## config.mk

```make
export PLATFORM = ihp-sg13g2
export DESIGN_NAME = vga_fb_arbiter
export DESIGN_NICKNAME = d
export VERILOG_FILES = /design/src/rtl/vga_fb_arbiter.sv
export SDC_FILE = /design/constraint.sdc
export NUM_CORES = 1
export LEC_CHECK = 0
export ABC_CLOCK_PERIOD_IN_PS = 2100
export BUFFER_PORTS_ARGS = -buffer_cell sg13g2_buf_2
export CORE_MARGIN = 20
export CORE_UTILIZATION = 30
export CTS_CLUSTER_SIZE = 7
export DETAILED_ROUTE_END_ITERATION = 10
export PLACE_DENSITY = 0.51
export SYNTH_ARGS = -nofsm -noshare
export SYNTH_HDL_FRONTEND = slang
export SYNTH_SLANG_ARGS = --single-unit
```

## constraint.sdc

```tcl
create_clock -name PIXEL_CLK -period 2.1 [get_ports PIXEL_CLK]
set_input_delay 0.21 -clock PIXEL_CLK [delete_from_list [all_inputs] [get_ports PIXEL_CLK]]
set_output_delay 0.21 -clock PIXEL_CLK [all_outputs]
set_load 0.01 [all_outputs]
```

## src/rtl/vga_fb_arbiter.sv

```systemverilog
// vga_fb_arbiter: shares one single-port framebuffer RAM between VGA scan-out
// prefetch and a pixel-writer port, and double-buffers the framebuffer by
// swapping the scanned-out bank during vertical blanking.
module vga_fb_arbiter #(
  parameter int H_ACTIVE = 640,
  parameter int H_TOTAL  = 800,
  parameter int V_ACTIVE = 480,
  parameter int V_TOTAL  = 525,
  parameter int PIX_BITS = 4,
  parameter int PPW      = 4,
  parameter int FA_BITS  = 17
) (
  input  logic                      PIXEL_CLK,
  input  logic                      RESET_N,
  input  logic [12:0]               locX,
  input  logic [12:0]               locY,
  input  logic                      in_image,
  input  logic                      wr_req,
  input  logic [FA_BITS-1:0]        wr_addr,
  input  logic [PIX_BITS*PPW-1:0]   wr_data,
  output logic                      wr_ack,
  input  logic                      swap_req,
  output logic                      swap_done,
  output logic                      front_bank,
  output logic [FA_BITS:0]          mem_addr,
  output logic                      mem_re,
  output logic                      mem_we,
  output logic [PIX_BITS*PPW-1:0]   mem_wdata,
  input  logic [PIX_BITS*PPW-1:0]   mem_rdata,
  output logic [PIX_BITS-1:0]       pix_out,
  output logic                      pix_valid
);

  localparam int WORD_BITS = PIX_BITS * PPW;
  localparam int G         = H_ACTIVE / PPW;
  localparam int SEL_BITS  = $clog2(PPW);

  typedef enum logic {
    WR_IDLE,
    WR_WRITE
  } wr_state_t;

  wr_state_t                wr_state;

  logic [31:0]              x32;
  logic [31:0]              y32;
  logic [31:0]              grp32;
  logic [SEL_BITS-1:0]      sel;
  logic                     fetch_hit;
  logic [FA_BITS-1:0]       fetch_addr;
  logic                     arm_pos;
  logic                     swap_pt;
  logic                     vid_en;
  logic                     vid_slot;
  logic                     rd_valid;
  logic [WORD_BITS-1:0]     next_word;
  logic [WORD_BITS-1:0]     cur_word;
  logic [WORD_BITS-1:0]     pix_word;
  logic [WORD_BITS-1:0]     pix_shift;
  logic [PIX_BITS-1:0]      pix_sel;
  logic                     swap_pending;

  assign x32     = {19'd0, locX};
  assign y32     = {19'd0, locY};
  assign grp32   = x32 >> SEL_BITS;
  assign sel     = locX[SEL_BITS-1:0];

  // Row-0 prefetch position, also the point where video fetching is (re)armed
  assign arm_pos = (x32 == H_TOTAL - PPW) && (y32 == V_TOTAL - 1);
  // First cycle of vertical blanking: the only cycle a bank swap may apply
  assign swap_pt = (x32 == '0) && (y32 == V_ACTIVE);

  // Fixed prefetch schedule: next group of this row, or group 0 of the next row
  always_comb begin
    fetch_hit  = 1'b0;
    fetch_addr = '0;
    if ((sel == '0) && (grp32 <= G - 2) && (y32 < V_ACTIVE)) begin
      fetch_hit  = 1'b1;
      fetch_addr = FA_BITS'(y32 * G + grp32 + 1);
    end else if (x32 == H_TOTAL - PPW) begin
      if (y32 + 1 < V_ACTIVE) begin
        fetch_hit  = 1'b1;
        fetch_addr = FA_BITS'((y32 + 1) * G);
      end else if (y32 == V_TOTAL - 1) begin
        fetch_hit  = 1'b1;
        fetch_addr = '0;
      end
    end
  end

  // After reset, fetching stays off until the row-0 prefetch so scan-out
  // always restarts on a frame boundary.
  assign vid_slot = fetch_hit && (vid_en || arm_pos);

  // Pixel select; the word being loaded this cycle is forwarded directly
  always_comb begin
    pix_word  = (sel == '0) ? next_word : cur_word;
    pix_shift = pix_word >> ({{(32-SEL_BITS){1'b0}}, sel} * PIX_BITS);
    pix_sel   = pix_shift[PIX_BITS-1:0];
  end

  // Memory port scheduler and writer FSM: video reads win, writes take free cycles
  always_ff @(posedge PIXEL_CLK or negedge RESET_N) begin
    if (!RESET_N) begin
      wr_state  <= WR_IDLE;
      mem_re    <= 1'b0;
      mem_we    <= 1'b0;
      mem_addr  <= '0;
      mem_wdata <= '0;
      wr_ack    <= 1'b0;
    end else begin
      mem_re <= vid_slot;
      mem_we <= 1'b0;
      wr_ack <= 1'b0;
      if (vid_slot) begin
        mem_addr <= {front_bank, fetch_addr};
      end
      case (wr_state)
        WR_IDLE: begin
          if (wr_req && !vid_slot) begin
            wr_state  <= WR_WRITE;
            mem_we    <= 1'b1;
            wr_ack    <= 1'b1;
            mem_addr  <= {~front_bank, wr_addr};
            mem_wdata <= wr_data;
          end
        end
        WR_WRITE: wr_state <= WR_IDLE;
        default:  wr_state <= WR_IDLE;
      endcase
    end
  end

  // Bank swap: latch requests, apply at the start of vblank
  always_ff @(posedge PIXEL_CLK or negedge RESET_N) begin
    if (!RESET_N) begin
      front_bank   <= 1'b0;
      swap_pending <= 1'b0;
      swap_done    <= 1'b0;
    end else begin
      swap_done <= 1'b0;
      if (swap_pt && swap_pending) begin
        front_bank   <= ~front_bank;
        swap_done    <= 1'b1;
        swap_pending <= swap_req;
      end else begin
        swap_pending <= swap_pending | swap_req;
      end
    end
  end

  // Video datapath: capture read data, load the display word, emit pixels
  always_ff @(posedge PIXEL_CLK or negedge RESET_N) begin
    if (!RESET_N) begin
      vid_en    <= 1'b0;
      rd_valid  <= 1'b0;
      next_word <= '0;
      cur_word  <= '0;
      pix_out   <= '0;
      pix_valid <= 1'b0;
    end else begin
      if (arm_pos) begin
        vid_en <= 1'b1;
      end
      rd_valid <= mem_re;
      if (rd_valid) begin
        next_word <= mem_rdata;
      end
      if ((sel == '0) && in_image) begin
        cur_word <= next_word;
      end
      pix_valid <= in_image;
      pix_out   <= in_image ? pix_sel : '0;
    end
  end

endmodule

```

==> results of run 1 <==
report_power, final:
group          switching (mW)  internal, mW  total [mW]
combinational           0.367         0.298       0.665
sequential             0.0310          2.00        2.03
clock                   0.477          1.15        1.62
total                   0.875          3.44        4.32
stage by stage:
stage                     hold slack (ns)  std cells  instance area, um2
final                              0.0515        810               11800
after global routing               0.0322        810               11800
after CTS                          0.0439        810               11800
after detailed placement            0.213        787               11000
after global placement              0.219        787               11000
after floorplan                     0.217        625                9680
per-layer routing:
layer,part of all wire (%),track usage (%)
Metal5,0.028,0
Metal3,45,10.7
Metal2,53,17.2
Metal4,2.5,0.119
cells in the final DEF (no fill, tap or decap), drive strengths merged:
cell type / instances
nand4: 8
and4: 4
and3: 3
nand3: 16
inv: 34
a221oi: 18
or2: 10
a21oi: 38
nor2: 33
or4: 2
nand2: 51
mux2: 50
a21o: 13
or3: 6
xor2: 11
nor4: 8
a22oi: 28
buf: 230
xnor2: 34
mux4: 4
nor2b: 16
nor3: 24
o21ai: 56
and2: 25
nand3b: 3
dfrbpq: 74
nand2b: 11
final cells by class:
type	instances	area (um2)	area share (%)
Multi-Input combinational cell	472	5360	45.5
Timing Repair Buffer	213	1850	15.7
Clock buffer	17	749	6.37
Inverter	28	158	1.34
Clock inverter	6	32.7	0.277
Sequential cell	74	3630	30.8
flip-flops by register name (all words and copies together) (netlist names):
signal	flops
rd_valid	1
vid_en	1
front_bank	1
mem_we	1
swap_done	1
mem_re	1
pix_out	4
mem_wdata	16
pix_valid	1
mem_addr	18
swap_pending	1
next_word	16
cur_word	12
critical path: stages:
cell and delay (ns):
sg13g2_buf_2 0.11, sg13g2_buf_8 0.11, sg13g2_or3_1 0.11, sg13g2_a22oi_1 0.11
sg13g2_o21ai_1 0.19, sg13g2_mux2_1 0.22, sg13g2_nor4_2 0.20, sg13g2_buf_1 0.13
sg13g2_nand2_1 0.05, sg13g2_a221oi_1 0.12, sg13g2_xnor2_1 0.11, sg13g2_nand2b_1 0.10
sg13g2_a22oi_1 0.12
final timing paths:
check                         start            to  depth (start not counted)
max in group asynchronous   RESET_N   mem_addr[4]                          4
setup / recovery            locY[0]  mem_addr[13]                         13
hold / removal             in_image     pix_valid                          1
min in group asynchronous   RESET_N     pix_valid                          1
setup reg to reg             mem_we  mem_addr[14]                          6
hold reg to reg              mem_re      rd_valid                          0
cell families after synthesis:
| logic type | after synthesis |
|---|---|
| DFF | 74 |
| buffers and inverters | 79 |
| and+or+nand+nor | 220 |
| muxes | 54 |
| xor gates and xnor gates | 45 |
| AOI/OAI and AO/OA | 153 |
==> impl_results.md, run 1 <==
- Result of the run: finished with violations
- Violations in the final reports: max-fanout violations
- Detailed Place HPWL: 21200 um
- Vias per std cell: 6.37
- Drt wl/cell: 31.0 um
- Number of buffers on the longest clock path: 2
- Post-cts gate resize count: 0
- Routed Metal2 length: 13300 um
- Synthesized-area fraction occupied by xor and xnor cells: 6.75%
- Part of the Yosys area used for sequential elements: 37.5%
- Mux contribution to synthesized area: 10.9%
- Main combinational cell family by area after synthesis: simple AND/OR/NAND/NOR gates
- Detail Route Antenna Nets: 0
- Total wire length after detailed routing: 25100 um
- Drt first-iter violations: 300
- Synthesized netlist net count: 705
- Number of placement rows: 46
- Final RePlAce weighted congestion: 0.545
- Starting Density: 31.1%
- Die Width: 220 um
- Max Slew Vio Count: 0
- Postcts setup bufs: 0
- Number of instances in the synthesized netlist: 625
- H-Tree Depth: 4
- Final critical delay including setup and external delays: 1.75 ns
- Area share of the largest cell type after synthesis: 37.5%
- Core Box Area: 31100 um2
- Amount of wire on Metal3 after detailed routing: 11200 um
- CTS root buffer: sg13g2_buf_8
- Setup Crit Path Kind: input pin to flip-flop
- Synthesized area: 9680 um2
- Max Fanout on Critical Path: 8
- Clock tree from TritonCTS: built
- DR pass1 iterations: 4
- Library cell with the highest instance count after synthesis: sg13g2_dfrbpq_1
- Overall power after layout: 4.32 mW
- Commonest cells in the netlist: 74 x sg13g2_dfrbpq_1, 56 x sg13g2_o21ai_1, 50 x sg13g2_mux2_1
- Number of buffers inserted by hold repair at cts: 0
- Maximum resistive drop on vdd: 7.73 mV
- Number of remaining DRC errors: 0
- Post-synthesis cell type with the largest combined area: sg13g2_dfrbpq_1
- Inserted Diodes: 0
- Least-Margin Pin Slew: 0.423 ns
- Headroom to the max-slew limit: 83.1%
- Clk_skew: 0.00398 ns
- Final nets: 886
- Wire length on Metal4: 623 um
- Filler Cell Count: 2002
- Area Overhead vs Synth: 21.6%
- Data required time of the worst path: 2.25 ns
- Tapcells: 0
- Static leakage power: 1280 nW
- Height of the chip: 220 um
- I/O pin total: 124
- Pin count of the biggest net entering global routing: 17
- Final Worst Setup Slack: 0.347 ns
- Type of element launching the critical path: input pin
- Fin Setup TNS: 0 ns
- Synthesized-area fraction occupied by and/or/nand/nor cells: 21.1%
- Synth Warn #: 1
- Distinct cell type count after synthesis: 37
- Wire length of the first global-routing pass: 37400 um
- Core occupancy in the finished layout: 37.8%
- Ratio of final minimum period to clock period: 83.5%
- Fraction of final layout cells sized beyond drive strength 1: 21.7%
- Port buffer count: 123
- FMAX: 0.571 GHz
- Prevailing post-synth register cell: sg13g2_dfrbpq_1
- Number of flip-flops and latches in the synthesized netlist: 74
- Die ar.: 48200 um2
- Flop2flop setup slack: 0.92 ns
- Via count of the routed design: 5163
- Area fraction in compound gates after synthesis: 16.5%
- Max-fanout violation count: 1
- Count of endpoints failing hold in the final timing report: 0
- Total power density per cell area: 367 nW/um2
- Cell types with the largest area share after synthesis: sg13g2_dfrbpq_1 37%, sg13g2_mux2_1 9.4%, sg13g2_o21ai_1 5.2%, sg13g2_xnor2_1 5.1%, sg13g2_nand2_1 3.6%
- Arrival time of data at the critical path endpoint: 1.90 ns
- Kind of end point of the critical path: flip-flop
- RSZ-0062 raised after global routing: false
- Via count of the first global-routing pass: 5365
- Grt ovf: 0
- Number of sinks handled by clock tree synthesis: 74
- Final setup viols: 0
- Worst min-delay path class: input pin to flip-flop
- TritonCTS buffer count: 17
- Clock latency of the later-clocked register in the worst-skew pair: 0.29 ns
- Clock transition at the register clock pins on the worst setup and hold paths after CTS: 0.03 ns
- Average cell area after synthesis: 15.5 um2
- Gr usage total: 6.82%
- Maxcap violations: 0
- Number of antenna violations at the first check in global routing: 0
- Post-placement setup slack: 0.0627 ns
Power figures use the tool's default switching activity.
==> run 2, diff against run 1 <==
--- a/config.mk
+++ b/config.mk
@@ -5,13 +5,13 @@
 export SDC_FILE = /design/constraint.sdc
 export NUM_CORES = 1
 export LEC_CHECK = 0
-export ABC_CLOCK_PERIOD_IN_PS = 2100
+export ABC_CLOCK_PERIOD_IN_PS = 1600
 export BUFFER_PORTS_ARGS = -buffer_cell sg13g2_buf_2
 export CORE_MARGIN = 20
 export CORE_UTILIZATION = 30
 export CTS_CLUSTER_SIZE = 7
 export DETAILED_ROUTE_END_ITERATION = 10
-export PLACE_DENSITY = 0.51
+export PLACE_DENSITY = 0.52
 export SYNTH_ARGS = -nofsm -noshare
 export SYNTH_HDL_FRONTEND = slang
 export SYNTH_SLANG_ARGS = --single-unit
==> constraint.sdc (replaced) <==
create_clock -name PIXEL_CLK -period 1.6 [get_ports PIXEL_CLK]
set_input_delay 0.16 -clock PIXEL_CLK [delete_from_list [all_inputs] [get_ports PIXEL_CLK]]
set_output_delay 0.16 -clock PIXEL_CLK [all_outputs]
set_load 0.01 [all_outputs]
==> impl_results.md, run 2 (synthesis results as in run 1) <==
- Result of the run: finished with violations
- Violations in the final reports: max-fanout violations
- Setup Crit Path Kind: input pin to flip-flop
- Via count of the first global-routing pass: 5941 (+11%)
- Pin count of the biggest net entering global routing: 17 (unchanged)
- Detail Route Antenna Nets: 0 (unchanged)
- Starting Density: 31.1% (unchanged)
- Fin Setup TNS: 0 ns (unchanged)
- Wire length on Metal4: 758 um (+22%)
- Kind of end point of the critical path: flip-flop
- Die Width: 220 um (unchanged)
- Maxcap violations: 0 (unchanged)
- Amount of wire on Metal3 after detailed routing: 11300 um (+1.1%)
- Global-route Metal2 utilization: 19.1% (+1.9 points)
- Finished Cell Area: 13400 um2 (+14%)
- Data required time of the worst path: 1.78 ns (-0.47 ns)
- Clock transition at the register clock pins on the worst setup and hold paths after CTS: 0.03 ns (about the same)
- Fraction of final layout cells sized beyond drive strength 1: 22.8% (+1.1 points)
- Ratio of final minimum period to clock period: 98.0%
- Worst min-delay path class: input pin to flip-flop
- Min-delay src: swap_req
- Die ar.: 48200 um2 (unchanged)
- Crit path launch: locY[4]
- Metal3 Track Usage GR: 11.0% (+0.29 points)
- Number of placement rows: 46 (unchanged)
- Arrival time of data at the critical path endpoint: 1.74 ns (-0.16 ns)
- Routed Metal2 length: 14400 um (+8.2%)
- Post-placement setup slack: -0.344 ns (-0.407 ns)
- Final nets: 1057 (+19%)
- Overall power after layout: 5.82 mW (+35%)
- Drt wl/cell: 27.0 um (-13%)
- Port buffer count: 123 (unchanged)
- Static leakage power: 1190 nW (-6.8%)
- I/O pin total: 124 (unchanged)
- Total wire length after detailed routing: 26500 um (+5.4%)
- DR pass1 iterations: 4 (unchanged)
- H-Tree Depth: 4 (unchanged)
- Vias per std cell: 5.87 (-7.9%)
- Gr busiest metal: Metal2
- FMAX: 0.638 GHz
- TritonCTS buffer count: 17 (unchanged)
- Final Instance Count excl. Fillers: 981 (+21%)
- Source of the worst register-to-register timing path: vid_en
- Clock latency of the later-clocked register in the worst-skew pair: 0.29 ns (about the same)
- Type of element launching the critical path: input pin
- Metal4 Track Usage GR: 0% (-0.12 points)
- Drt first-iter violations: 303 (+1.0%)
- Grt ovf: 0 (unchanged)
- Gr usage total: 7.29% (+0.47 points)
- Wire length of the first global-routing pass: 40600 um (+8.6%)
- Most flops, register: mem_addr
- RSZ-0062 raised after global routing: true
- Area Overhead vs Synth: 38.5%
- Inserted Diodes: 0 (unchanged)
- Least-Margin Pin Slew: 0.260 ns (-0.163 ns)
- Final RePlAce weighted congestion: 0.549 (+0.68%)
- Most common cell after layout, fill and taps aside: sg13g2_buf_1
- Max FFs per register: 18 (unchanged)
- Final setup viols: 0 (unchanged)
- Number of sinks handled by clock tree synthesis: 74 (unchanged)
- Via count of the routed design: 5762 (+12%)
- Maximum resistive drop on vdd: 21.5 mV (+180%)
- Number of antenna violations at the first check in global routing: 0 (unchanged)
- Final Worst Setup Slack: 0.0320 ns (-0.315 ns)
- Max Slew Vio Count: 0 (unchanged)
- CTS root buffer: sg13g2_buf_8
- Number of buffers on the longest clock path: 2 (unchanged)
- Height of the chip: 220 um (unchanged)
- Core occupancy in the finished layout: 43.1% (+5.3 points)
- Tapcells: 0 (unchanged)
- Max-fanout violation count: 1 (unchanged)
- Max Fanout on Critical Path: 8 (unchanged)
- Worst Hold Slack: 0.0490 ns (-0.00250 ns)
- Most frequent cells in the layout: 212 x sg13g2_buf_1, 148 x sg13g2_buf_2, 74 x sg13g2_dfrbpq_1
- Number of placed instances with taps included: 940 (+19%)
- Total power density per cell area: 434 nW/um2 (+18%)
- Largest registers in the final layout: mem_addr: 18 flops, mem_wdata: 16 flops, next_word: 16 flops
- Placed Instance Area: 12200 um2 (+11%)
- Number of remaining DRC errors: 0 (unchanged)
- Final critical delay including setup and external delays: 1.57 ns
- Detailed Place HPWL: 22300 um (+5.5%)
- Clk_skew: 0.00504 ns (+0.00107 ns)
- Core Box Area: 31100 um2 (unchanged)
- Headroom to the max-slew limit: 89.6% (+6.5 points)
- Clock tree from TritonCTS: built
- Count of endpoints failing hold in the final timing report: 0 (unchanged)
## run 2: cell count changes in the layout (fill, tap and decap cells not counted), moves of 3 or more
cell            change
sg13g2_nor2_1       -3
sg13g2_buf_4        +6
sg13g2_buf_1      +137
sg13g2_a21oi_1      -4
sg13g2_a21oi_2      +4
sg13g2_buf_8       +11
sg13g2_buf_2       +14
sg13g2_nor2_2       +3
## run 2: per-layer routing
| layer | vias to the layer above | part of all wire, % |
|---|---|---|
| Metal1 | 2986 | - |
| Metal2 | 2642 | 54 |
| Metal3 | 134 | 43 |
| Metal4 | 0 | 2.9 |
| Metal5 | - | 0 |
## run 2: final cells by class
cell class / instances / area (um2)
inverters: 28 / 158
multi-input cells: 472 / 5420
repair buffers: 384 / 3420
clock inverters: 6 / 32.7
fillers: 1955 / 17700
clock buffers: 17 / 749
flip-flops and latches: 74 / 3630
## run 2: worst paths after layout
path                                  to  slack, ns  cells past startpoint
max                         mem_addr[15]       0.03                     13
min                         swap_pending       0.05                      2
max reg2reg                  mem_addr[6]       0.51                      8
min reg2reg                     rd_valid       0.22                      0
max in group asynchronous  mem_wdata[11]       1.03                      3
min in group asynchronous   mem_addr[17]       0.26                      2
## run 2: report_power, final
part | total, mW | switching (mW) | internal [mW]
clock network | 2.12 | 0.618 | 1.50
registers | 2.67 | 0.0427 | 2.62
logic | 1.02 | 0.518 | 0.506
## run 2: worst max-delay path: stages
cell	delay, ns
sg13g2_buf_8	0.06
sg13g2_buf_8	0.08
sg13g2_or3_1	0.18
sg13g2_a22oi_1	0.14
sg13g2_o21ai_1	0.12
sg13g2_mux2_1	0.15
sg13g2_nor4_2	0.17
sg13g2_nand3_1	0.11
sg13g2_a221oi_1	0.16
sg13g2_buf_2	0.14
sg13g2_nand2_2	0.05
sg13g2_xor2_1	0.10
sg13g2_a21o_1	0.11
## run 2: timing repair
| item | in CTS | in global routing |
|---|---|---|
| gates resized for setup | 7 | 31 |
| endpoints found under the hold margin | 1 | 0 |
| hold buffers | 1 | 0 |
| pin swaps | 10 | 26 |
| setup buffers | 5 | 13 |
| endpoints found under the setup margin | 3 | 12 |
==> run 3, diff against run 2 <==
--- a/config.mk
+++ b/config.mk
@@ -7,7 +7,7 @@
 export LEC_CHECK = 0
 export ABC_CLOCK_PERIOD_IN_PS = 1600
 export BUFFER_PORTS_ARGS = -buffer_cell sg13g2_buf_2
-export CORE_MARGIN = 20
+export CORE_MARGIN = 25
 export CORE_UTILIZATION = 30
 export CTS_CLUSTER_SIZE = 7
 export DETAILED_ROUTE_END_ITERATION = 10
==> impl_results.md, run 3 (synthesis results as in run 1) <==
- Result of the run: finished with violations
- Violations in the final reports: max-fanout violations
- Max Slew Vio Count: 0 (unchanged)
- I/O pin total: 124 (unchanged)
- Gr usage total: 6.47% (-0.82 points)
- Count of endpoints failing hold in the final timing report: 0 (unchanged)
- Routed Metal2 length: 14100 um (-2.2%)
- Logic pwr share: 17.3% (-0.3 points)
- Worst min-delay path class: input pin to flip-flop
- Die Width: 230 um (+4.6%)
- Final RePlAce weighted congestion: 0.533 (-2.8%)
- Fin Setup TNS: 0 ns (unchanged)
- Maximum resistive drop on vdd: 3.56 mV (-83%)
- Area Overhead vs Synth: 36.9%
- Total power density per cell area: 436 nW/um2 (+0.42%)
- Switching pwr: 1.15 mW (-2.1%)
- FMAX: 0.661 GHz (+3.6%)
- Number of antenna violations at the first check in global routing: 0 (unchanged)
- Headroom to the max-slew limit: 87.8% (-1.8 points)
- Detail Route Antenna Nets: 0 (unchanged)
- Number of sinks handled by clock tree synthesis: 74 (unchanged)
- Core occupancy in the finished layout: 41.7% (-1.4 points)
- RSZ-0062 raised after global routing: true
- Drt first-iter violations: 215 (-29%)
- Final nets: 1056 (-0.095%)
- Amount of wire on Metal3 after detailed routing: 11400 um (+0.57%)
- Most common cell after layout, fill and taps aside: sg13g2_buf_1
- Maxcap violations: 0 (unchanged)
- Height of the chip: 230 um (+4.6%)
- Max Fanout on Critical Path: 8 (unchanged)
- Type of element launching the critical path: input pin
- Core Box Area: 31800 um2 (+2.2%)
- Pin count of the biggest net entering global routing: 17 (unchanged)
- Final setup viols: 0 (unchanged)
- Clock power share: 36.6% (about the same)
- Worst Hold Slack: 0.0408 ns (-0.00822 ns)
- Kind of end point of the critical path: flip-flop
- Port buffer count: 123 (unchanged)
- Inserted Diodes: 0 (unchanged)
- Switching Fraction: 20.0% (-0.28 points)
- Filler Cell Count: 2055 (+5.1%)
- Largest registers in the final layout: mem_addr: 18 flops, mem_wdata: 16 flops, next_word: 16 flops
- Via count of the first global-routing pass: 5759 (-3.1%)
- Data required time of the worst path: 1.77 ns (about the same)
- Top routing layer used: Metal4
- Least-Margin Pin Slew: 0.305 ns (+0.0455 ns)
- Clock transition at the register clock pins on the worst setup and hold paths after CTS: 0.03 ns (about the same)
- Tapcells: 0 (unchanged)
- Most flops, register: mem_addr
- DR pass1 iterations: 5 (+1)
- Clk_skew: 0.00619 ns (+0.00115 ns)
- Max-fanout violation count: 1 (unchanged)
- H-Tree Depth: 4 (unchanged)
- Fraction of final layout cells sized beyond drive strength 1: 20.7% (-2.1 points)
- Ratio of final minimum period to clock period: 94.6% (-3.4 points)
- Detailed Place HPWL: 22000 um (-1.6%)
- Arrival time of data at the critical path endpoint: 1.69 ns (-0.05 ns)
- Final critical delay including setup and external delays: 1.51 ns (-0.0544 ns)
- Most frequent cells in the layout: 225 x sg13g2_buf_1, 141 x sg13g2_buf_2, 74 x sg13g2_dfrbpq_1
- Drt wl/cell: 26.5 um (-1.8%)
- Via count of the routed design: 5516 (-4.3%)
- Number of placement rows: 47 (+2.2%)
- TritonCTS buffer count: 17 (unchanged)
- Clock latency of the later-clocked register in the worst-skew pair: 0.29 ns (about the same)
- Number of remaining DRC errors: 0 (unchanged)
- Wire length of the first global-routing pass: 38600 um (-4.8%)
- Starting Density: 30.4% (-0.66 points)
- Vias per std cell: 5.63 (-4.2%)
- Die ar.: 52700 um2 (+9.3%)
- Grt ovf: 0 (unchanged)
- Static leakage power: 1230 nW (+3.4%)
- Reg power frac: 46.1% (+0.2 points)
- Max FFs per register: 18 (unchanged)
- Clock tree from TritonCTS: built
- Cell-internal power: 4.62 mW (-0.38%)
- Wire length on Metal4: 504 um (-34%)
- CTS root buffer: sg13g2_buf_8
- Total wire length after detailed routing: 26000 um (-1.9%)
- Number of buffers on the longest clock path: 2 (unchanged)
- Setup Crit Path Kind: input pin to flip-flop
-- run 3: critical path, cell delays in order --
cell and delay, ns:
sg13g2_buf_16 0.06, sg13g2_buf_8 0.07, sg13g2_or3_1 0.16, sg13g2_a22oi_1 0.12, sg13g2_o21ai_1 0.13, sg13g2_mux2_1 0.16
sg13g2_nor4_2 0.19, sg13g2_nand3_1 0.11, sg13g2_a221oi_1 0.12, sg13g2_buf_2 0.13, sg13g2_nand2_2 0.06, sg13g2_xor2_1 0.10
sg13g2_a21o_1 0.11
-- run 3: worst paths after layout --
check	slack (ns)	depth (start not counted)	endpoint	from
worst min register to register	0.21	0	rd_valid	mem_re
worst min-delay path	0.04	2	swap_pending	swap_req
min in group asynchronous	0.11	1	cur_word[10]	RESET_N
worst max register to register	0.55	7	mem_addr[15]	mem_we
max in group asynchronous	0.96	3	mem_wdata[10]	RESET_N
worst max-delay path	0.09	13	mem_addr[15]	locY[0]
-- run 3: through the flow --
| stage | area, um2 | power (mW) | setup slack (ns) | instances |
|---|---|---|---|---|
| after floorplan | 9740 | 3.21 | -0.0624 | 625 |
| after global placement | 12200 | 3.65 | -0.307 | 940 |
| after detailed placement | 12200 | 3.65 | -0.315 | 940 |
| after CTS | 13000 | 5.79 | 0.00391 | 967 |
| after global routing | 13300 | 5.99 | -0.0611 | 980 |
| final | 13300 | 5.77 | 0.0864 | 980 |
-- run 3: timing repair --
item / CTS / global route
hold endpoints to repair: 1 / 0
hold buffers: 1 / 0
setup endpoints to repair: 2 / 32
setup buffers: 3 / 14
pin swaps: 5 / 24
gates resized for setup: 0 / 23
gates cloned: 0 / 0
-- run 3: layout make-up --
class | instances | area, um2 | share of cell area (%)
multi-input combinational | 472 | 5380 | 40.6
clock inverter | 6 | 32.7 | 0.246
inverter | 28 | 160 | 1.20
clock buffer | 17 | 749 | 5.65
sequential | 74 | 3630 | 27.4
timing repair buffer | 383 | 3300 | 24.9
-- run 3: per-layer routing --
metal / vias up / track usage [%]
Metal1: 2985 / -
Metal2: 2459 / 16.3
Metal3: 72 / 10.2
Metal4: 0 / 0
Metal5: - / 0
-- run 3: power groups by stage --
stage	clock, mW	combinational, mW	sequential, mW
after detailed placement	0	0.971	2.68
after global placement	0	0.968	2.68
after CTS	2.14	0.979	2.67
after floorplan	0	0.512	2.70
final	2.11	0.998	2.66
after global routing	2.21	1.10	2.67
